The PDK used here is IHP SG13G2 with a modified .lib file: the timing, capacitance and power values were changed, while the .lef, .gds and wire RC files are unchanged. All results below are for the modified .lib, and differ from what the original PDK gives.

`src/rtl/fm_pkg.sv`:
```
// Shared types and constants for the FM synth parameter controller.
package fm_pkg;

    localparam int unsigned FUND_W    = 24;
    localparam int unsigned HARM_W    = 16;
    localparam int unsigned MIDX_W    = 16;
    localparam int unsigned ADDR_W    = 4;
    localparam int unsigned ADDR_LSB  = 28;
    localparam int unsigned PAYLOAD_W = 24;
    localparam int unsigned TICK_W    = 8;

    localparam logic [FUND_W-1:0] FUND_RST = 24'd450560;  // 440.0 Hz in 14.10
    localparam logic [HARM_W-1:0] HARM_RST = 16'h2000;    // 1.0 in 3.13

    typedef enum logic [ADDR_W-1:0] {
        ADDR_FUND   = 4'd0,
        ADDR_HARM   = 4'd1,
        ADDR_MIDX   = 4'd2,
        ADDR_RATE   = 4'd3,
        ADDR_COMMIT = 4'd4
    } addr_e;

    typedef enum logic [1:0] {
        IDLE,
        APPLY,
        GLIDE
    } state_e;

endpackage

```
`src/rtl/Axis_If.sv`:
```
// Minimal AXI-Stream style command channel: data, valid, ready.
interface Axis_If #(
    parameter int unsigned DWIDTH = 32
);
    logic [DWIDTH-1:0] data;
    logic              valid;
    logic              ready;

    modport Master (output data, output valid, input ready);
    modport Slave  (input data, input valid, output ready);
endinterface

```
`src/rtl/glide_step.sv`:
```
// One saturating step of cur toward tgt by rate; done when the target is reached.
module glide_step
    import fm_pkg::*;
(
    input  logic [MIDX_W-1:0] cur,
    input  logic [MIDX_W-1:0] tgt,
    input  logic [MIDX_W-1:0] rate,
    output logic [MIDX_W-1:0] next,
    output logic              done
);

    logic            up;
    logic [MIDX_W:0] diff;

    always_comb begin
        up   = (tgt >= cur);
        diff = up ? ({1'b0, tgt} - {1'b0, cur}) : ({1'b0, cur} - {1'b0, tgt});
        // Within one step of the target: land exactly on it, never overshoot.
        done = (diff <= {1'b0, rate});
        if (done) begin
            next = tgt;
        end else if (up) begin
            next = cur + rate;
        end else begin
            next = cur - rate;
        end
    end

endmodule

```
`src/rtl/fm_param_ctrl.sv`:
```
// FM synth parameter controller: shadowed register writes, atomic commit and
// tick-paced mod_index glide.
module fm_param_ctrl
    import fm_pkg::*;
#(
    parameter int unsigned CMD_DWIDTH = 32,
    parameter int unsigned TICK_DIV   = 1
) (
    input  logic              clk,
    input  logic              reset,
    Axis_If.Slave             cmd,
    input  logic              sample_tick,
    output logic [FUND_W-1:0] fundamental,
    output logic [HARM_W-1:0] harmonicity,
    output logic [MIDX_W-1:0] mod_index,
    output logic              busy
);

    localparam logic [TICK_W-1:0] TICK_LAST = TICK_W'(TICK_DIV - 1);

    state_e              state_q, state_d;
    logic [FUND_W-1:0]   fund_q, fund_d, fund_sh_q, fund_sh_d;
    logic [HARM_W-1:0]   harm_q, harm_d, harm_sh_q, harm_sh_d;
    logic [MIDX_W-1:0]   midx_q, midx_d, tgt_sh_q, tgt_sh_d, tgt_q, tgt_d;
    logic [MIDX_W-1:0]   rate_sh_q, rate_sh_d, rate_q, rate_d;
    logic [TICK_W-1:0]   tick_cnt_q, tick_cnt_d;
    logic                busy_q, busy_d, ready_q, ready_d;

    addr_e                addr;
    logic [PAYLOAD_W-1:0] payload;
    logic                 accept, commit, glide_tick, step_en;
    logic [MIDX_W-1:0]    step_next;
    logic                 step_done;
    logic                 unused_data;

    assign addr        = addr_e'(cmd.data[ADDR_LSB +: ADDR_W]);
    assign payload     = cmd.data[PAYLOAD_W-1:0];
    assign unused_data = ^cmd.data[ADDR_LSB-1:PAYLOAD_W];
    assign accept      = cmd.valid && ready_q;
    assign commit      = accept && (addr == ADDR_COMMIT);
    // Ticks racing a commit are dropped; APPLY never counts ticks.
    assign glide_tick  = (state_q == GLIDE) && sample_tick && !commit;
    assign step_en     = glide_tick && (tick_cnt_q == TICK_LAST);

    glide_step u_glide_step (
        .cur  (midx_q),
        .tgt  (tgt_q),
        .rate (rate_q),
        .next (step_next),
        .done (step_done)
    );

    always_ff @(posedge clk) begin
        if (reset) begin
            state_q <= IDLE;
        end else begin
            state_q <= state_d;
        end
    end

    always_comb begin
        state_d = state_q;
        unique case (state_q)
            IDLE: begin
                if (commit) state_d = APPLY;
            end
            APPLY: begin
                if (rate_sh_q == '0 || midx_q == tgt_sh_q) state_d = IDLE;
                else                                        state_d = GLIDE;
            end
            GLIDE: begin
                if (commit)                      state_d = APPLY;
                else if (step_en && step_done)   state_d = IDLE;
            end
            default: state_d = IDLE;
        endcase
    end

    always_comb begin
        fund_sh_d  = fund_sh_q;
        harm_sh_d  = harm_sh_q;
        tgt_sh_d   = tgt_sh_q;
        rate_sh_d  = rate_sh_q;
        fund_d     = fund_q;
        harm_d     = harm_q;
        midx_d     = midx_q;
        tgt_d      = tgt_q;
        rate_d     = rate_q;
        tick_cnt_d = tick_cnt_q;

        if (accept) begin
            case (addr)
                ADDR_FUND: fund_sh_d = payload;
                ADDR_HARM: harm_sh_d = payload[HARM_W-1:0];
                ADDR_MIDX: tgt_sh_d  = payload[MIDX_W-1:0];
                ADDR_RATE: rate_sh_d = payload[MIDX_W-1:0];
                default:   ;
            endcase
        end

        if (state_q == APPLY) begin
            fund_d     = fund_sh_q;
            harm_d     = harm_sh_q;
            tgt_d      = tgt_sh_q;
            rate_d     = rate_sh_q;
            tick_cnt_d = '0;
            if (rate_sh_q == '0) midx_d = tgt_sh_q;
        end else if (glide_tick) begin
            if (step_en) begin
                tick_cnt_d = '0;
                midx_d     = step_next;
            end else begin
                tick_cnt_d = tick_cnt_q + 1'b1;
            end
        end

        busy_d  = (state_d == GLIDE);
        ready_d = (state_d != APPLY);
    end

    always_ff @(posedge clk) begin
        if (reset) begin
            fund_q     <= FUND_RST;
            fund_sh_q  <= FUND_RST;
            harm_q     <= HARM_RST;
            harm_sh_q  <= HARM_RST;
            midx_q     <= '0;
            tgt_sh_q   <= '0;
            tgt_q      <= '0;
            rate_sh_q  <= '0;
            rate_q     <= '0;
            tick_cnt_q <= '0;
            busy_q     <= 1'b0;
            ready_q    <= 1'b0;
        end else begin
            fund_q     <= fund_d;
            fund_sh_q  <= fund_sh_d;
            harm_q     <= harm_d;
            harm_sh_q  <= harm_sh_d;
            midx_q     <= midx_d;
            tgt_sh_q   <= tgt_sh_d;
            tgt_q      <= tgt_d;
            rate_sh_q  <= rate_sh_d;
            rate_q     <= rate_d;
            tick_cnt_q <= tick_cnt_d;
            busy_q     <= busy_d;
            ready_q    <= ready_d;
        end
    end

    assign cmd.ready   = ready_q;
    assign fundamental = fund_q;
    assign harmonicity = harm_q;
    assign mod_index   = midx_q;
    assign busy        = busy_q;

endmodule

```
`src/flat_wrapper.sv`:
```
// flat-port wrapper written by rule: the top's interface ports become plain ports
module fm_param_ctrl_flat import fm_pkg::*;
#(
    parameter int unsigned CMD_DWIDTH = 32,
    parameter int unsigned TICK_DIV   = 1
)
  (clk, reset, sample_tick, fundamental, harmonicity, mod_index, busy, cmd_data, cmd_valid, cmd_ready);
  Axis_If #(.DWIDTH(32)) cmd_i ();
  input  logic clk;
  input  logic reset;
  input  logic sample_tick;
  output logic [FUND_W-1:0] fundamental;
  output logic [HARM_W-1:0] harmonicity;
  output logic [MIDX_W-1:0] mod_index;
  output logic busy;
  input wire logic [$bits(cmd_i.data)-1:0] cmd_data;
  input wire logic [$bits(cmd_i.valid)-1:0] cmd_valid;
  output wire logic [$bits(cmd_i.ready)-1:0] cmd_ready;
  assign cmd_i.data = cmd_data;
  assign cmd_i.valid = cmd_valid;
  assign cmd_ready = cmd_i.ready;
  fm_param_ctrl #(.CMD_DWIDTH(CMD_DWIDTH), .TICK_DIV(TICK_DIV)) u_core (.clk(clk), .reset(reset), .cmd(cmd_i), .sample_tick(sample_tick), .fundamental(fundamental), .harmonicity(harmonicity), .mod_index(mod_index), .busy(busy));
endmodule
```
`config.mk`:
```
export PLATFORM = ihp-sg13g2
export DESIGN_NAME = fm_param_ctrl_flat
export DESIGN_NICKNAME = d
export VERILOG_FILES = /design/src/rtl/fm_pkg.sv /design/src/rtl/Axis_If.sv /design/src/rtl/glide_step.sv /design/src/rtl/fm_param_ctrl.sv /design/src/flat_wrapper.sv
export SDC_FILE = /design/constraint.sdc
export NUM_CORES = 1
export LEC_CHECK = 0
export BUFFER_PORTS_ARGS = -buffer_cell sg13g2_buf_2
export CAP_MARGIN = 0
export CORE_MARGIN = 18
export CORE_UTILIZATION = 55
export DETAILED_ROUTE_END_ITERATION = 10
export LIB_FILES = /design/modified/sg13g2_stdcell_typ_1p20V_25C.lib
export PLACE_DENSITY = 0.76
export SLEW_MARGIN = 20
export SYNTH_ARGS = -nofsm -noshare
export SYNTH_HDL_FRONTEND = slang
export SYNTH_SLANG_ARGS = --single-unit
```
`constraint.sdc`:
```
create_clock -name clk -period 2.81 [get_ports clk]
set_clock_uncertainty 0.2 [all_clocks]
set_input_delay 0.7025 -clock clk [delete_from_list [all_inputs] [get_ports clk]]
set_output_delay 0.7025 -clock clk [all_outputs]
set_load 0.02 [all_outputs]
```
`ihp-sg13g2_excerpts/config.mk`:
```
# From ihp-sg13g2/config.mk (excerpt)
# A value set with ?= is a default, which the design's own settings replace.
export DONT_USE_CELLS += \
sg13g2_lgcp_1 \
sg13g2_sighold \
sg13g2_slgcp_1 \
sg13g2_dfrbp_2
export IO_PLACER_V ?= Metal2
export IO_PLACER_H ?= Metal3
export CORE_MARGIN ?= 17.5
export PLACE_DENSITY ?= 0.65
export MIN_ROUTING_LAYER    ?= Metal2
export MAX_ROUTING_LAYER    ?= Metal5
```
`ihp-sg13g2_excerpts/tech.lef`:
```
# From ihp-sg13g2/lef/sg13g2_tech.lef (excerpt)
LAYER Metal1
  TYPE ROUTING ;
  DIRECTION HORIZONTAL ;
  PITCH 0.42 ;
  WIDTH 0.16 ;
END Metal1
LAYER Metal2
  TYPE ROUTING ;
  DIRECTION VERTICAL ;
  PITCH 0.48 ;
  WIDTH 0.20 ;
END Metal2
LAYER Metal3
  TYPE ROUTING ;
  DIRECTION HORIZONTAL ;
  PITCH 0.42 ;
  WIDTH 0.20 ;
END Metal3
LAYER Metal4
  TYPE ROUTING ;
  DIRECTION VERTICAL ;
  PITCH 0.48 ;
  WIDTH 0.20 ;
END Metal4
LAYER Metal5
  TYPE ROUTING ;
  DIRECTION HORIZONTAL ;
  PITCH 0.42 ;
  WIDTH 0.20 ;
END Metal5
# From ihp-sg13g2/lef/sg13g2_stdcell.lef (excerpt)
SITE CoreSite
  CLASS CORE ;
  SIZE 0.48 BY 3.78 ;
END CoreSite
```
`ihp-sg13g2_excerpts/setRC.tcl`:
```
# From ihp-sg13g2/setRC.tcl (excerpt)
# kohm/um and pF/um, for estimates until the routed wires are extracted.
set_layer_rc -layer Metal2 -resistance 2.53519E-03 -capacitance 1.69121E-04
set_layer_rc -layer Metal3 -resistance 1.54329E-03 -capacitance 1.82832E-04
set_layer_rc -layer Metal4 -resistance 6.31424E-04 -capacitance 1.66454E-04
set_layer_rc -layer Metal5 -resistance 6.84051E-04 -capacitance 8.57431E-05
set_wire_rc -signal -resistance 2.07259E-03 -capacitance 1.73072E-04
set_wire_rc -clock -resistance 2.48603E-03 -capacitance 1.44812E-04
```
`ihp-sg13g2_excerpts/modified/cells.lib`:
```
/* Modified .lib (not the original IHP SG13G2 values) */
/* An excerpt, not the whole library; the values are the modified ones that the flow read. It holds,
   for a selection of cell families, the type with the most instances after synthesis of the first
   run. It also covers part of the worst setup path after layout of the first run. Delay tables are
   given for some arcs of that path, cut to the rows and columns near its slews and loads. Where
   several tables fit an arc's edges, the slowest sets its delay; tables that set no delay on this
   path are left out. The other tables are samples, cut to their first index points. Everything else
   is left out. */
/* /design/modified/sg13g2_stdcell_typ_1p20V_25C.lib (modified) */
library (sg13g2_stdcell_typ_1p20V_25C) {
  delay_model : table_lookup;
  capacitive_load_unit (1,pf);
  leakage_power_unit : "1pW";
  time_unit : "1ns";
  voltage_unit : "1V";
  nom_voltage : 1.2;
  power_lut_template (POWER_7x7ds1) {
    variable_1 : input_transition_time;
    variable_2 : total_output_net_capacitance;
  }
  lu_table_template (TIMING_DELAY_7x7ds1) {
    variable_1 : input_net_transition;
    variable_2 : total_output_net_capacitance;
  }
  power_lut_template (passive_POWER_7x1ds1) {
    variable_1 : input_transition_time;
  }
  cell (sg13g2_a21o_1) {
    area : 12.7008;
    pin (X) {
      direction : "output";
      function : "((A1*A2)+B1)";
      max_capacitance : 0.3;
      timing () {
        related_pin : "B1";
        timing_sense : positive_unate;
        timing_type : combinational;
        when : "(A1 * !A2)";
        cell_fall (TIMING_DELAY_7x7ds1) {
          index_1 ("0.0186, 0.0966");
          index_2 ("0.001, 0.0234, 0.039");
          values ( \
            "0.0585911, 0.100589, 0.123956", \
            "0.0796575, 0.121898, 0.145471" \
          );
        }
      }
    }
    pin (A1) {
      direction : "input";
      capacitance : 0.00279911;
    }
    pin (A2) {
      direction : "input";
      capacitance : 0.00289156;
    }
    pin (B1) {
      direction : "input";
      capacitance : 0.00271058;
    }
  }
  cell (sg13g2_a21oi_1) {
    area : 9.072;
    cell_leakage_power : 101.885;
    pin (Y) {
      direction : "output";
      function : "!((A1*A2)+B1)";
      max_capacitance : 0.3;
      internal_power () {
        related_pin : "B1";
        rise_power (POWER_7x7ds1) {
          index_1 ("0.0186, 0.0966");
          index_2 ("0.001, 0.0234, 0.039");
          values ( \
            "0.0040568, 0.00486621, 0.00479154", \
            "0.00394927, 0.00441602, 0.0045029" \
          );
        }
      }
    }
    pin (A1) {
      direction : "input";
      capacitance : 0.00310434;
    }
    pin (A2) {
      direction : "input";
      capacitance : 0.00314097;
    }
    pin (B1) {
      direction : "input";
      capacitance : 0.00296464;
    }
  }
  cell (sg13g2_and2_1) {
    area : 9.072;
    cell_leakage_power : 172.013;
    pin (X) {
      direction : "output";
      function : "(A*B)";
      max_capacitance : 0.3;
      timing () {
        related_pin : "A";
        timing_sense : positive_unate;
        timing_type : combinational;
        cell_fall (TIMING_DELAY_7x7ds1) {
          index_1 ("0.0966, 0.174, 0.3294");
          index_2 ("0.001, 0.0234");
          values ( \
            "0.0746481, 0.122217", \
            "0.092008, 0.140907", \
            "0.116337, 0.168273" \
          );
        }
      }
    }
    pin (A) {
      direction : "input";
      capacitance : 0.00226288;
    }
    pin (B) {
      direction : "input";
      capacitance : 0.00225715;
    }
  }
  cell (sg13g2_buf_1) {
    area : 7.2576;
    cell_leakage_power : 75.0156;
    pin (X) {
      direction : "output";
      function : "A";
      max_capacitance : 0.3;
    }
    pin (A) {
      direction : "input";
      capacitance : 0.00224076;
    }
  }
  cell (sg13g2_buf_2) {
    area : 9.072;
    pin (X) {
      direction : "output";
      function : "A";
      max_capacitance : 0.6;
      timing () {
        related_pin : "A";
        timing_sense : positive_unate;
        timing_type : combinational;
        cell_fall (TIMING_DELAY_7x7ds1) {
          index_1 ("0.0966, 0.174");
          index_2 ("0.001, 0.0468");
          values ( \
            "0.0827294, 0.136127", \
            "0.103005, 0.158021" \
          );
        }
      }
    }
    pin (A) {
      direction : "input";
      capacitance : 0.00259307;
    }
  }
  cell (sg13g2_dfrbpq_1) {
    area : 48.9888;
    cell_leakage_power : 362.466;
    pin (Q) {
      direction : "output";
      function : "IQ";
      max_capacitance : 0.3;
      timing () {
        related_pin : "CLK";
        timing_sense : non_unate;
        timing_type : rising_edge;
        cell_rise (TIMING_DELAY_7x7ds1) {
          index_1 ("0.0186, 0.0966, 0.174");
          index_2 ("0.001, 0.0234, 0.039");
          values ( \
            "0.146933, 0.208263, 0.24898", \
            "0.18225, 0.24412, 0.284946", \
            "0.206379, 0.268135, 0.308951" \
          );
        }
      }
    }
    pin (CLK) {
      direction : "input";
      capacitance : 0.00204956;
      internal_power () {
        rise_power (passive_POWER_7x1ds1) {
          index_1 ("0.0186, 0.0966");
          values ( \
            "0.0118201, 0.0114067" \
          );
        }
      }
    }
    pin (D) {
      direction : "input";
      capacitance : 0.00105052;
    }
    pin (RESET_B) {
      direction : "input";
      capacitance : 0.00376413;
    }
    ff (IQ,IQN) {
      clear : "RESET_B'";
      clocked_on : "CLK";
      next_state : "D";
    }
  }
  cell (sg13g2_inv_1) {
    area : 5.4432;
    cell_leakage_power : 47.8824;
    pin (Y) {
      direction : "output";
      function : "!(A)";
      max_capacitance : 0.3;
      timing () {
        related_pin : "A";
        timing_sense : negative_unate;
        timing_type : combinational;
        cell_rise (TIMING_DELAY_7x7ds1) {
          index_1 ("0.0186, 0.0966, 0.174");
          index_2 ("0.001, 0.0234");
          values ( \
            "0.0199478, 0.08235", \
            "0.0386384, 0.123558", \
            "0.0479755, 0.156199" \
          );
        }
      }
    }
    pin (A) {
      direction : "input";
      capacitance : 0.00212191;
    }
  }
  cell (sg13g2_mux2_1) {
    area : 18.144;
    cell_leakage_power : 275.9;
    pin (X) {
      direction : "output";
      function : "(!S*A0)+(S*A1)";
      max_capacitance : 0.3;
      timing () {
        related_pin : "A0";
        timing_sense : positive_unate;
        timing_type : combinational;
        cell_rise (TIMING_DELAY_7x7ds1) {
          index_1 ("0.0186, 0.0966");
          index_2 ("0.001, 0.0234");
          values ( \
            "0.0785401, 0.148746", \
            "0.113845, 0.184382" \
          );
        }
      }
    }
    pin (A0) {
      direction : "input";
      capacitance : 0.00239127;
    }
    pin (A1) {
      direction : "input";
      capacitance : 0.00248076;
    }
    pin (S) {
      direction : "input";
      capacitance : 0.00434327;
    }
  }
  cell (sg13g2_nand2_1) {
    area : 7.2576;
    cell_leakage_power : 103.994;
    pin (Y) {
      direction : "output";
      function : "!(A*B)";
      max_capacitance : 0.3;
      internal_power () {
        related_pin : "B";
        rise_power (POWER_7x7ds1) {
          index_1 ("0.0186, 0.0966");
          index_2 ("0.001, 0.0234, 0.039");
          values ( \
            "0.00295395, 0.00317737, 0.00314", \
            "0.00272294, 0.00297123, 0.0029791" \
          );
        }
      }
    }
    pin (A) {
      direction : "input";
      capacitance : 0.00259734;
    }
    pin (B) {
      direction : "input";
      capacitance : 0.00268031;
    }
  }
  cell (sg13g2_nand4_1) {
    area : 10.8864;
    pin (Y) {
      direction : "output";
      function : "!(A*B*C*D)";
      max_capacitance : 0.3;
      timing () {
        related_pin : "A";
        timing_sense : negative_unate;
        timing_type : combinational;
        cell_fall (TIMING_DELAY_7x7ds1) {
          index_1 ("0.0186, 0.0966");
          index_2 ("0.001, 0.0234, 0.039");
          values ( \
            "0.0548565, 0.226762, 0.344366", \
            "0.0799524, 0.258721, 0.376766" \
          );
        }
      }
    }
    pin (A) {
      direction : "input";
      capacitance : 0.00258393;
    }
    pin (B) {
      direction : "input";
      capacitance : 0.00270931;
    }
    pin (C) {
      direction : "input";
      capacitance : 0.00272616;
    }
    pin (D) {
      direction : "input";
      capacitance : 0.00269941;
    }
  }
  cell (sg13g2_nor2_1) {
    area : 7.2576;
    cell_leakage_power : 65.5096;
    pin (Y) {
      direction : "output";
      function : "!(A+B)";
      max_capacitance : 0.3;
    }
    pin (A) {
      direction : "input";
      capacitance : 0.00237173;
    }
    pin (B) {
      direction : "input";
      capacitance : 0.00227687;
    }
  }
  cell (sg13g2_nor2b_1) {
    area : 9.072;
    pin (Y) {
      direction : "output";
      function : "!(A+!B_N)";
      max_capacitance : 0.3;
      timing () {
        related_pin : "B_N";
        timing_sense : positive_unate;
        timing_type : combinational;
        cell_rise (TIMING_DELAY_7x7ds1) {
          index_1 ("0.0186, 0.0966");
          index_2 ("0.001, 0.0234");
          values ( \
            "0.0567936, 0.160527", \
            "0.0832889, 0.187218" \
          );
        }
      }
    }
    pin (A) {
      direction : "input";
      capacitance : 0.00228031;
    }
    pin (B_N) {
      direction : "input";
      capacitance : 0.00176743;
    }
  }
  cell (sg13g2_o21ai_1) {
    area : 9.072;
    cell_leakage_power : 146.902;
    pin (Y) {
      direction : "output";
      function : "!((A1+A2)*B1)";
      max_capacitance : 0.3;
      timing () {
        related_pin : "A1";
        timing_sense : negative_unate;
        timing_type : combinational;
        cell_rise (TIMING_DELAY_7x7ds1) {
          index_1 ("0.0186, 0.0966, 0.174");
          index_2 ("0.001, 0.0234, 0.039");
          values ( \
            "0.043447, 0.145358, 0.21514", \
            "0.0619764, 0.166421, 0.236387", \
            "0.0740246, 0.184447, 0.254669" \
          );
        }
      }
    }
    pin (A1) {
      direction : "input";
      capacitance : 0.00246123;
    }
    pin (A2) {
      direction : "input";
      capacitance : 0.00243864;
    }
    pin (B1) {
      direction : "input";
      capacitance : 0.00234303;
    }
  }
  cell (sg13g2_or2_1) {
    area : 9.072;
    cell_leakage_power : 117.193;
    pin (X) {
      direction : "output";
      function : "(A+B)";
      max_capacitance : 0.3;
      timing () {
        related_pin : "B";
        timing_sense : positive_unate;
        timing_type : combinational;
        cell_fall (TIMING_DELAY_7x7ds1) {
          index_1 ("0.0966, 0.174");
          index_2 ("0.001, 0.0234");
          values ( \
            "0.108539, 0.168931", \
            "0.129393, 0.19118" \
          );
        }
      }
    }
    pin (A) {
      direction : "input";
      capacitance : 0.002765;
    }
    pin (B) {
      direction : "input";
      capacitance : 0.00257277;
    }
  }
  cell (sg13g2_tiehi) {
    area : 7.2576;
    cell_leakage_power : 40.0656;
    pin (L_HI) {
      direction : "output";
      function : "1";
    }
  }
  cell (sg13g2_xnor2_1) {
    area : 14.5152;
    cell_leakage_power : 157.761;
    pin (Y) {
      direction : "output";
      function : "!(A^B)";
      max_capacitance : 0.3;
    }
    pin (A) {
      direction : "input";
      capacitance : 0.00556557;
    }
    pin (B) {
      direction : "input";
      capacitance : 0.00503743;
    }
  }
  cell (sg13g2_xor2_1) {
    area : 14.5152;
    pin (X) {
      direction : "output";
      function : "(A^B)";
      max_capacitance : 0.3;
      timing () {
        related_pin : "A";
        timing_sense : non_unate;
        timing_type : combinational;
        cell_fall (TIMING_DELAY_7x7ds1) {
          index_1 ("0.0966, 0.174");
          index_2 ("0.001, 0.0234, 0.039");
          values ( \
            "0.0571775, 0.137562, 0.187881", \
            "0.072016, 0.162762, 0.215136" \
          );
        }
      }
    }
    pin (A) {
      direction : "input";
      capacitance : 0.00568782;
    }
    pin (B) {
      direction : "input";
      capacitance : 0.00508425;
    }
  }
}
```
# results with the modified .lib
=== Word-level counts from Yosys, hierarchy flattened ===
Cells that the tools add are included.

* Logic and storage cells: 63
* Register bits after elaboration: 172
* Output and inout bits: 58
* Input port bits: 36

* $add $sub $neg: 5
* Eq/ne operators: 10
* Mux-type cells: 13
* Order comparisons: 2
* Reduce and logical (&&, ||, !) cells: 20

{| class="wikitable"
|+ Operators with widths
! cell !! number
|-
| 16-bit two-way mux || 6
|-
| 16-bit by 16-bit subtractor with 17-bit output || 2
|-
| 17-bit by 16-bit less-or-equal comparator with 1-bit output || 1
|-
| 17-bit two-way mux || 1
|-
| 16-bit adder || 1
|-
| 16-bit == test || 1
|-
| 16-bit greater-or-equal comparator || 1
|-
| 16-bit logical NOT || 1
|-
| 16-bit subtractor || 1
|-
| 8-bit by 1-bit adder with 8-bit output, second input constant || 1
|-
| 4-bit by 2-bit == test with 1-bit output, second input constant || 2
|-
| 8-bit logical NOT || 1
|-
| 2-bit two-way mux || 4
|-
| 8-bit two-way mux || 1
|-
| 2-bit AND reduction || 4
|-
| 1-bit logical AND || 6
|-
| 2-bit case mux with 3 select lines || 1
|-
| 2-bit == test, second input constant || 2
|-
| 4-bit by 1-bit == test with 1-bit output, second input constant || 1
|-
| 4-bit by 3-bit == test with 1-bit output, second input constant || 1
|-
| 4-bit logical NOT || 1
|-
| 2-bit by 1-bit inequality test with 1-bit output, second input constant || 2
|-
| 2-bit nonzero test || 2
|-
| 3-bit AND reduction || 1
|-
| 5 further kinds || 5
|}

=== Logic depth before layout (Yosys ltp) ===
Gate-level depths: netlist of the first run.

* Depth after elaboration: 10
* Mapped depth: 23
* Gate-level depth less buffers: 15

=== Cells and area by module ===
From an unflattened synthesis of the first run, not the netlist that was laid out.

* Cell total of the unflattened synthesis: 1429
* Area total of the unflattened synthesis: 20509.7 um^2

{| class="wikitable"
|+ By module, submodules not included
! module !! cells an instance !! seq. area each (um^2) !! times used !! area an instance (um^2)
|-
| fm_param_ctrl || 807 || 8377.1 || 1 || 14052.5
|-
| glide_step || 622 || 0.0 || 1 || 6457.1
|}

=== Least setup slack after synthesis of the first run ===
OpenSTA, ideal clock, no wires.

* Path kind: register to register
* Start: register u_core.midx_q[11], in the netlist u_core.mod_index[11]
* End: register u_core.midx_q[12], in the netlist u_core.mod_index[12]
* Stages on the path, launching flop included: 21
* Data required time: 2.491 ns
* Library setup time: 0.119 ns
* Arrival time: 2.070 ns
* Clock period less this slack: 2.389 ns
* Slack: 0.421 ns
* Path through: dfrbpq_1 -> buf_8 -> xnor2_1 -> and2_1 -> buf_2 -> nand4_1 -> a21o_1 -> nand3_1 -> buf_8 -> nand4_1 -> and4_1 -> nor4_2 -> nand4_1 -> or4_1 -> nor3_2 -> a221oi_1 -> buf_4 -> buf_16 -> mux2_1 -> nand2_1 -> a221oi_1

* Longest elaborated chain between the ends: 7

{| class="wikitable"
|+ RTL lines
! what !! RTL line !! source
|-
| from (decl) || fm_param_ctrl.sv:24 || <nowiki>logic [MIDX_W-1:0] midx_q, midx_d, tgt_sh_q, tgt_sh_d, tgt_q, tgt_d;</nowiki>
|-
| from (signal assigned) || fm_param_ctrl.sv:140 || <nowiki>midx_q <= midx_d;</nowiki>
|-
| 16-bit by 16-bit subtractor with 17-bit output / 16-bit greater-or-equal comparator (equally long branches) || glide_step.sv:17, glide_step.sv:16 ||
|-
| 17-bit two-way mux || glide_step.sv:17 || <nowiki>diff = up ? ({1'b0, tgt} - {1'b0, cur}) : ({1'b0, cur} - {1'b0, tgt});</nowiki>
|-
| 17-bit by 16-bit less-or-equal comparator with 1-bit output || glide_step.sv:19 || <nowiki>done = (diff <= {1'b0, rate});</nowiki>
|-
| 16-bit two-way mux * || glide_step.sv:20 || <nowiki>if (done) begin</nowiki>
|-
| 16-bit two-way mux * || fm_param_ctrl.sv:109 || <nowiki>if (step_en) begin</nowiki>
|-
| 16-bit two-way mux * || fm_param_ctrl.sv:108 || <nowiki>end else if (glide_tick) begin</nowiki>
|-
| 16-bit two-way mux * || fm_param_ctrl.sv:101 || <nowiki>if (state_q == APPLY) begin</nowiki>
|}

Mark *: on every way between the ends. The rest lies on a longest branch, timed or not. The select of a mux whose other input is x is not followed.
A chain may end at the register's enable or synchronous reset.

=== Worst setup path in the final report of the first run ===
* Start: register u_core.midx_q[10], in the netlist u_core.mod_index[10]
* End: register u_core.midx_q[15], in the netlist u_core.mod_index[15]

The elaborated chain is that of the path after synthesis.

=== The excerpt's cells in the synthesized netlist of the first run ===
{| class="wikitable"
|+ Cells by type
! cell !! number !! total area (um^2)
|-
| nand2_1 || 343 || 2489.4
|-
| a21oi_1 || 203 || 1841.6
|-
| dfrbpq_1 || 171 || 8377.1
|-
| buf_1 || 108 || 783.8
|-
| nor2_1 || 90 || 653.2
|-
| o21ai_1 || 89 || 807.4
|-
| xnor2_1 || 59 || 856.4
|-
| inv_1 || 41 || 223.2
|-
| and2_1 || 35 || 317.5
|-
| mux2_1 || 32 || 580.6
|-
| xor2_1 || 31 || 450.0
|-
| nor2b_1 || 28 || 254.0
|-
| or2_1 || 23 || 208.7
|-
| a21o_1 || 22 || 279.4
|-
| buf_2 || 22 || 199.6
|-
| nand4_1 || 20 || 217.7
|-
| tiehi || 1 || 7.3
|-
| types not in the excerpt (18) || 265 || 3149.2
|-
| all cells || 1583 || 21696.0
|}

=== Cell delays on the worst setup path of the routed design of the first run ===
Loads are pin plus wire capacitance. Wire resistance can move a delay away from a plain table lookup.

* Path kind: register to register
* Clock arrival at the launching flip-flop: 0.3015 ns

{| class="wikitable"
|+ Arcs
! cell !! arc !! edges !! wire delay to the input (ns) !! slew at the input (ns) !! fanout !! output load (pF) !! arc delay (ns)
|-
| dfrbpq_1 || CLK -> Q || rise -> rise || 0.0000 || 0.0197 || 7 || 0.0280 || 0.2207
|-
| xor2_1 || A -> X || rise -> fall || 0.0004 || 0.1124 || 2 || 0.0161 || 0.1155
|-
| nor4_2 || A -> Y || fall -> rise || 0.0003 || 0.0917 || 3 || 0.0146 || 0.1711
|-
| nand4_1 || B -> Y || rise -> fall || 0.0002 || 0.1421 || 1 || 0.0049 || 0.1357
|-
| buf_2 || A -> X || fall -> fall || 0.0001 || 0.0976 || 3 || 0.0150 || 0.0992
|-
| a21o_1 || B1 -> X || fall -> fall || 0.0002 || 0.0314 || 4 || 0.0148 || 0.0879
|-
| nand3_1 || B -> Y || fall -> rise || 0.0001 || 0.0404 || 2 || 0.0069 || 0.0530
|-
| buf_1 || A -> X || rise -> rise || 0.0000 || 0.0524 || 3 || 0.0160 || 0.0919
|-
| buf_4 || A -> X || rise -> rise || 0.0001 || 0.0623 || 8 || 0.0452 || 0.1105
|-
| nand4_1 || B -> Y || rise -> fall || 0.0010 || 0.0516 || 1 || 0.0051 || 0.1107
|-
| a221oi_1 || A2 -> Y || fall -> rise || 0.0000 || 0.0945 || 1 || 0.0099 || 0.1482
|-
| xor2_1 || A -> X || rise -> fall || 0.0001 || 0.1222 || 4 || 0.0190 || 0.1292
|-
| or2_1 || B -> X || fall -> fall || 0.0003 || 0.1034 || 1 || 0.0036 || 0.1173
|-
| a22oi_1 || B1 -> Y || fall -> rise || 0.0000 || 0.0283 || 2 || 0.0066 || 0.0613
|-
| nor2_1 || A -> Y || rise -> fall || 0.0001 || 0.0609 || 1 || 0.0043 || 0.0383
|-
| a221oi_1 || A1 -> Y || fall -> rise || 0.0000 || 0.0249 || 2 || 0.0137 || 0.1449
|-
| buf_4 || A -> X || rise -> rise || 0.0003 || 0.1493 || 5 || 0.0266 || 0.1311
|-
| buf_1 || A -> X || rise -> rise || 0.0004 || 0.0400 || 3 || 0.0120 || 0.0774
|-
| nor2b_1 || B_N -> Y || rise -> rise || 0.0002 || 0.0488 || 2 || 0.0092 || 0.1049
|-
| nand4_1 || A -> Y || rise -> fall || 0.0001 || 0.0947 || 1 || 0.0074 || 0.1304
|-
| and2_1 || A -> X || fall -> fall || 0.0001 || 0.1166 || 1 || 0.0014 || 0.0799
|}

* Arrival time: 2.6646 ns
* Data required time: 2.8094 ns
* Slack: 0.1448 ns

# results with the modified .lib
==> Implementation_results.wiki, run 1 <==
{| class="wikitable"
! Metric !! Value
|-
| Width of the die || 234.6 µm
|-
| Slew Limit Fails || 0
|-
| Routed vias/inst || 6.259
|-
| Detailed-placement wirelength estimate || 38,670 µm
|-
| Longest Clk Path Bufs || 3
|-
| Most frequently used flop master after synthesis || sg13g2_dfrbpq_1
|-
| Port bufs || 89
|-
| Cell variety after synth || 35
|-
| Syn Area/Cell || 13.71 µm²
|-
| Slew at the pin closest to its max-slew limit || 287.7 ps
|-
| Final critical path time including I/O delays and setup || 2665 ps
|-
| Final net count || 1,955
|-
| Path category of the worst min-delay check || flip-flop to flip-flop
|-
| Post-layout instance count excluding filler cells || 1,928
|-
| Final Hold Viols || 0
|-
| Finished Core Util || 64.92%
|-
| Critical Setup Path Class || flip-flop to flip-flop
|-
| Routed len/inst || 25.19 µm
|-
| Critical path launch point type || flip-flop
|-
| Worst vdd rail ir drop || 19.39 mV
|-
| Number of nets with antenna violations after routing || 0
|-
| Violation count after the first detailed-routing iteration || 951
|-
| Final setup slack of the worst path || 144.8 ps
|-
| Critical Path Sink Type || flip-flop
|-
| Max-fanout violation count || 1
|-
| Number of design rule violations left after detail routing || 0
|-
| Worst Path Arrival || 2660 ps
|-
| Leakage power summed over all cells || 719.4 nW
|-
| Setup slack on the worst flop-to-flop path || 140 ps
|-
| Endpoints failing setup || 0
|-
| Area growth, synth to finish || 16.59%
|-
| Floorplan die area || 0.05504 mm²
|-
| Global routing usage summed across all routing layers || 11.49%
|-
| Clock root buffer || sg13g2_buf_8
|-
| Latest clock arrival within the worst-skew pair || 310 ps
|-
| Number of hold-repair buffers added at the cts stage || 0
|-
| Critical path required time || 2810 ps
|-
| Number of global-route vias before repair || 11,430
|-
| Detailed-route via count || 12,070
|-
| Boundary Pins || 94
|-
| Critical R2R Launch || u_core.mod_index[10]
|-
| Vert. Die Dim || 234.6 µm
|-
| Worst Hold Depth || 2
|-
| Instance count after placement with tap cells included || 1,854
|-
| Fraction of layout cells with a size suffix above 1 || 8.402%
|-
| Number of antenna violations at the first check in global routing || 0
|-
| Clock Sink Count || 171
|-
| CTS clock-pin slew for the worst setup and hold paths || 20 ps
|-
| Area fraction of the dominant cell type after synthesis || 38.61%
|-
| Result of the run || finished, violations left
|-
| Max transition margin || 88.53%
|-
| Hold Crit Start || u_core.harm_sh_q[3]
|-
| Total CTS buffers || 49
|-
| Crit share post-route || 94.85%
|-
| Total of flip-flops plus latches after synthesis || 171
|-
| Starting density of the core || 55.68%
|-
| Highest net fanout along the worst path || 8
|-
| Biggest area contributors in the synthesized netlist || sg13g2_dfrbpq_1 (39%), sg13g2_nand2_1 (11%), sg13g2_a21oi_1 (8.5%), sg13g2_xnor2_1 (3.9%), sg13g2_o21ai_1 (3.7%)
|-
| Path depth of the worst reg2reg path || 20
|-
| RR Endpoint || u_core.mod_index[15]
|-
| Maximum Capacitance Violations || 0
|-
| Fin area || 0.02530 mm²
|-
| Global-route wire length before repair || 74,820 µm
|-
| Total length of routed wires || 48,570 µm
|-
| Clock tree from TritonCTS || done
|-
| Ratio of total power to cell area || 336.4 mW/mm²
|-
| End point of the worst hold path || u_core.harmonicity[3]
|-
| Area of the core || 0.03897 mm²
|-
| Final setup TNS || 0 ps
|-
| Summed instance area of the synthesized netlist || 0.02170 mm²
|-
| ANT cells || 0
|-
| Post-synthesis cell type with the largest combined area || sg13g2_dfrbpq_1
|-
| Sequential area share after synthesis || 38.61%
|-
| Maximum number of pins on one net before global-route repair || 17
|-
| Count of TritonRoute iterations in the first routing pass || 5
|-
| Congestion Overflow GR || 0
|-
| Synth Warn # || 1
|-
| Placement row count || 52
|-
| Post-Place Worst Slack || 99.43 ps
|-
| GP Congestion || 0.5561
|-
| Cell count after synthesis || 1,583
|-
| Total cell area at the placement stage || 0.02360 mm²
|-
| H-tree levels || 5
|-
| Violations in the final reports || fanout limit
|-
| Max Fclk || 0.3752 GHz
|-
| Count of inserted tapcells || 0
|}
==> worst max path at each step <==
stage,startpoint,to,slack (ps),cells past startpoint
global route,u_core.mod_index[10],u_core.mod_index[10],-20,20
global placement,u_core.tgt_q[12],u_core.mod_index[15],140,18
detailed placement,u_core.tgt_q[12],u_core.mod_index[15],100,18
CTS,u_core.tgt_q[12],u_core.mod_index[15],80,18
finish,u_core.mod_index[10],u_core.mod_index[15],140,20
floorplan,u_core.mod_index[11],u_core.mod_index[12],420,20
==> power by group <==
part	total (mW)	internal, mW	switching, mW
Clock	3.88	3.16	0.724
Sequential	3.54	3.53	0.00643
Combinational	1.09	0.594	0.494
==> synthesized netlist by cell type, types with 28 or more instances <==
| master | instances |
|---|---|
| sg13g2_nor3_1 | 46 |
| sg13g2_xnor2_1 | 59 |
| sg13g2_nor2b_1 | 28 |
| sg13g2_nand2_1 | 343 |
| sg13g2_inv_1 | 41 |
| sg13g2_o21ai_1 | 89 |
| sg13g2_nand3_1 | 34 |
| sg13g2_a221oi_1 | 44 |
| sg13g2_nor2_1 | 90 |
| sg13g2_mux2_1 | 32 |
| sg13g2_and2_1 | 35 |
| sg13g2_dfrbpq_1 | 171 |
| sg13g2_nand2b_1 | 38 |
| sg13g2_a21oi_1 | 203 |
| sg13g2_xor2_1 | 31 |
| sg13g2_buf_1 | 108 |
==> cells in the final DEF (no fill, tap or decap), types with 7 or more instances in the layout <==
cell / n
sg13g2_nand4_1: 20
sg13g2_xnor2_1: 59
sg13g2_tiehi: 171
sg13g2_and3_1: 8
sg13g2_or4_1: 9
sg13g2_o21ai_1: 89
sg13g2_nand2b_1: 37
sg13g2_buf_8: 33
sg13g2_buf_16: 16
sg13g2_or3_1: 11
sg13g2_nand3_1: 34
sg13g2_nor3_1: 45
sg13g2_mux2_1: 32
sg13g2_a22oi_1: 16
sg13g2_dfrbpq_1: 169
sg13g2_nand3b_1: 7
sg13g2_nor2b_1: 28
sg13g2_inv_1: 52
sg13g2_a21o_1: 22
sg13g2_a21oi_1: 203
sg13g2_buf_1: 161
sg13g2_and4_1: 9
sg13g2_xor2_1: 31
sg13g2_and2_1: 35
sg13g2_a221oi_1: 44
sg13g2_nand2_1: 342
sg13g2_buf_2: 97
sg13g2_nor2_1: 90
sg13g2_nor4_1: 19
sg13g2_or2_1: 23
==> what timing repair did <==
action                     in CTS  in global routing
resized for setup               0                  8
setup buffers                   0                 14
setup endpoints to repair       0                 16
==> logic make-up after synthesis <==
family                 share of synthesized area, %
AO/OA/AOI/OAI                                 17.31
XOR/XNOR                                      6.021
buffers and inverters                         7.000
flip-flops                                    38.61
multiplexers                                  2.676
other                                       0.03345
AND/OR/NAND/NOR                               28.35
==> metrics by stage <==
stage	hold WS (ps)	power [mW]
after detailed placement	50.86	4.576
final	50.06	8.508
after floorplan	33.92	4.498
after global placement	40.98	4.567
after CTS	53.31	8.455
after global routing	61.98	8.714
==> layout make-up <==
class / count / area (µm²)
fill: 2035 / 13670
multi-input combinational: 1225 / 11810
sequential: 171 / 8381
timing repair buffer: 260 / 2077
clock buffer: 49 / 1504
tie: 171 / 1241
inverter: 41 / 223.2
clock inverter: 11 / 59.88
==> flip-flops by register name, summed over array words and instances, names as in the netlist <==
signal              flops
u_core.fund_sh_q       24
u_core.fundamental     24
u_core.harm_sh_q       16
u_core.harmonicity     16
u_core.mod_index       16
u_core.rate_q          16
u_core.rate_sh_q       16
u_core.tgt_q           16
u_core.tgt_sh_q        16
u_core.tick_cnt_q       8
u_core.state_q          2
u_core.cmd.ready        1
==> per-layer routing <==
layer	routed length (µm)	GRT usage, %	vias to the layer above
Metal5	80	0	-
Metal4	3517	0.5707	9
Metal1	-	-	6037
Metal3	20430	17.00	538
Metal2	24540	29.82	5484
==> worst max-delay path, cell delays in order, from the launching register on <==
cell	delay [ps]
sg13g2_dfrbpq_1	220
sg13g2_xor2_1	120
sg13g2_nor4_2	170
sg13g2_nand4_1	140
sg13g2_buf_2	100
sg13g2_a21o_1	90
sg13g2_nand3_1	50
sg13g2_buf_1	90
sg13g2_buf_4	110
sg13g2_nand4_1	110
sg13g2_a221oi_1	150
sg13g2_xor2_1	130
sg13g2_or2_1	120
sg13g2_a22oi_1	60
sg13g2_nor2_1	40
sg13g2_a221oi_1	140
sg13g2_buf_4	130
sg13g2_buf_1	80
sg13g2_nor2b_1	100
sg13g2_nand4_1	130
sg13g2_and2_1	80
Note: power is estimated with default switching activity, not from simulation.
==> run 2: changes to the inputs <==
--- a/config.mk
+++ b/config.mk
@@ -8,10 +8,11 @@
 export BUFFER_PORTS_ARGS = -buffer_cell sg13g2_buf_2
 export CAP_MARGIN = 0
 export CORE_MARGIN = 18
-export CORE_UTILIZATION = 55
+export CORE_UTILIZATION = 30
 export DETAILED_ROUTE_END_ITERATION = 10
 export LIB_FILES = /design/modified/sg13g2_stdcell_typ_1p20V_25C.lib
-export PLACE_DENSITY = 0.76
+export PLACE_DENSITY = 0.46
+export SKIP_CTS_REPAIR_TIMING = 1
 export SLEW_MARGIN = 20
 export SYNTH_ARGS = -nofsm -noshare
 export SYNTH_HDL_FRONTEND = slang
# results with the modified .lib
==> run 2 against run 1 <==
Effect of this change: global-route usage is 3.8 points lower; cell area is 1.1% higher; sequential power hardly changed; total power is 1.5% higher; the flow still finishes with violations (fanout limit); count of clock-buffer cells in the layout stayed put; clock power hardly changed; highest routed layer is now Metal4; hold slack better by 2.2 ps.
==> Implementation_results.wiki, run 2 (same netlist as run 1, synthesis figures left out) <==
{| class="wikitable"
! Metric !! Value
|-
| Endpoints failing setup || 0 (unchanged)
|-
| Slew at the pin closest to its max-slew limit || 524.2 ps (was 287.7 ps)
|-
| Violation count after the first detailed-routing iteration || 560 (was 951)
|-
| Violations in the final reports || fanout limit (unchanged)
|-
| Detailed-routed wire length on Metal3 || 24,470 µm (was 20,430 µm)
|-
| Result of the run || finished, violations left (unchanged)
|-
| Routed vias/inst || 6.007 (was 6.259)
|-
| Max Fclk || 0.3748 GHz (was 0.3752 GHz)
|-
| Count of inserted tapcells || 0 (unchanged)
|-
| Metal4 wirelength from detailed routing || 1778 µm (was 3517 µm)
|-
| H-tree levels || 5 (unchanged)
|-
| Max-fanout violation count || 1 (unchanged)
|-
| Maximum number of pins on one net before global-route repair || 17 (unchanged)
|-
| Final net count || 1,980 (was 1,955)
|-
| Worst vdd rail ir drop || 11.12 mV (was 19.39 mV)
|-
| Worst Path Arrival || 2660 ps (about the same)
|-
| Number of antenna violations at the first check in global routing || 0 (unchanged)
|-
| Number of global-route vias before repair || 12,050 (was 11,430)
|-
| Starting density of the core || 30.56% (was 55.68%)
|-
| Port bufs || 89 (unchanged)
|-
| Number of nets with antenna violations after routing || 0 (unchanged)
|-
| Width of the die || 304.9 µm (was 234.6 µm)
|-
| Critical Setup Path Class || flip-flop to flip-flop (unchanged)
|-
| Longest Clk Path Bufs || 3 (unchanged)
|-
| Max transition margin || 79.09% (was 88.53%)
|-
| CTS clock-pin slew for the worst setup and hold paths || 20 ps (about the same)
|-
| Critical path launch point type || flip-flop (unchanged)
|-
| Area of the core || 0.07100 mm² (was 0.03897 mm²)
|-
| Slew Limit Fails || 0 (unchanged)
|-
| Total chip power || 8.640 mW (was 8.508 mW)
|-
| GP Congestion || 0.5056 (was 0.5561)
|-
| Vert. Die Dim || 304.9 µm (was 234.6 µm)
|-
| Post-layout instance count excluding filler cells || 1,953 (was 1,928)
|-
| Placement row count || 70 (was 52)
|-
| Critical Path Sink Type || flip-flop (unchanged)
|-
| Highest-count cells in the layout ignoring fill and taps || sg13g2_nand2_1 (343), sg13g2_a21oi_1 (203), sg13g2_buf_1 (172) (was sg13g2_nand2_1 (342), sg13g2_a21oi_1 (203), sg13g2_tiehi (171))
|-
| Congestion Overflow GR || 0 (unchanged)
|-
| Final critical path time including I/O delays and setup || 2668 ps (was 2665 ps)
|-
| Commonest non-fill, non-tap cell in the layout || sg13g2_nand2_1 (unchanged)
|-
| Routed Metal2 length || 28,700 µm (was 24,540 µm)
|-
| Total CTS buffers || 49 (unchanged)
|-
| Highest net fanout along the worst path || 8 (unchanged)
|-
| Detailed-placement wirelength estimate || 44,940 µm (was 38,670 µm)
|-
| Critical path required time || 2800 ps (was 2810 ps)
|-
| Fraction of layout cells with a size suffix above 1 || 9.063% (was 8.402%)
|-
| Crit share post-route || 94.95% (was 94.85%)
|-
| Final Hold Viols || 0 (unchanged)
|-
| Leakage power summed over all cells || 2059 nW (was 719.4 nW)
|-
| Clock Sink Count || 171 (unchanged)
|-
| Finished Core Util || 36.03% (was 64.92%)
|-
| Clock root buffer || sg13g2_buf_8 (unchanged)
|-
| Area growth, synth to finish || 17.89% (was 16.59%)
|-
| Global routing usage summed across all routing layers || 7.709% (was 11.49%)
|-
| Boundary Pins || 94 (unchanged)
|-
| Ratio of total power to cell area || 337.8 mW/mm² (was 336.4 mW/mm²)
|-
| Global-route wire length before repair || 83,200 µm (was 74,820 µm)
|-
| Worst hold slack across all endpoints || 52.25 ps (was 50.06 ps)
|-
| Count of TritonRoute iterations in the first routing pass || 5 (unchanged)
|-
| Path category of the worst min-delay check || flip-flop to flip-flop (unchanged)
|-
| ANT cells || 0 (unchanged)
|-
| Instance count after placement with tap cells included || 1,884 (was 1,854)
|-
| Clock tree from TritonCTS || done (unchanged)
|-
| Total length of routed wires || 54,960 µm (was 48,570 µm)
|-
| Number of design rule violations left after detail routing || 0 (unchanged)
|-
| Latest clock arrival within the worst-skew pair || 310 ps (about the same)
|-
| Detailed-route via count || 11,730 (was 12,070)
|-
| Floorplan die area || 0.09298 mm² (was 0.05504 mm²)
|-
| Routed len/inst || 28.14 µm (was 25.19 µm)
|-
| Final setup TNS || 0 ps (unchanged)
|-
| Maximum Capacitance Violations || 0 (unchanged)
|}
==> run 2: through the flow <==
stage,setup slack [ps],cell area (µm²)
final,142.0,25580
after global routing,-0.9686,25580
after CTS,114.8,25470
after detailed placement,132.9,23900
after global placement,101.0,23900
after floorplan,421.1,22930
==> run 2: layout make-up <==
cell class              count  area (µm²)
inverters                  41       223.2
clock buffers              49        1504
tie cells                 171        1241
multi-input cells        1225       11810
flip-flops and latches    171        8381
clock inverters            11       59.88
repair buffers            285        2355
fillers                  4767       45420
==> run 2: report_power, final <==
group / switching, mW / internal (mW)
combinational: 0.532 / 0.681
clock: 0.728 / 3.16
sequential: 0.00642 / 3.53
total: 1.27 / 7.37
==> run 2: final timing paths <==
kind / start / endpoint / slack [ps] / cells past startpoint
worst max-delay path: u_core.mod_index[10] / u_core.mod_index[10] / 140 / 18
worst min-delay path: u_core.fund_sh_q[20] / u_core.fundamental[20] / 50 / 2
worst max register to register: u_core.mod_index[10] / u_core.mod_index[10] / 140 / 18
worst min register to register: u_core.fund_sh_q[20] / u_core.fundamental[20] / 50 / 2
==> run 2: routing by layer <==
metal   vias up  part of all wire (%)  track usage (%)
Metal5        -                     0                0
Metal4        0                   3.2           0.2062
Metal3      252                    45            12.35
Metal2     5397                    52            18.96
Metal1     6083                     -                -
==> run 2: critical path, cell delays in order, from the launching register on <==
cell and delay, ps:
sg13g2_dfrbpq_1 190, sg13g2_xor2_1 120, sg13g2_nor4_2 140, sg13g2_nand4_1 130, sg13g2_buf_1 100, sg13g2_a21o_1 90
sg13g2_nand3_1 50, sg13g2_nand4_1 250, sg13g2_a221oi_1 210, sg13g2_mux2_1 220, sg13g2_o21ai_1 70, sg13g2_or4_1 130
sg13g2_nor3_2 30, sg13g2_a221oi_1 160, sg13g2_buf_8 120, sg13g2_buf_2 80, sg13g2_and4_1 120, sg13g2_o21ai_1 50
sg13g2_a221oi_1 80
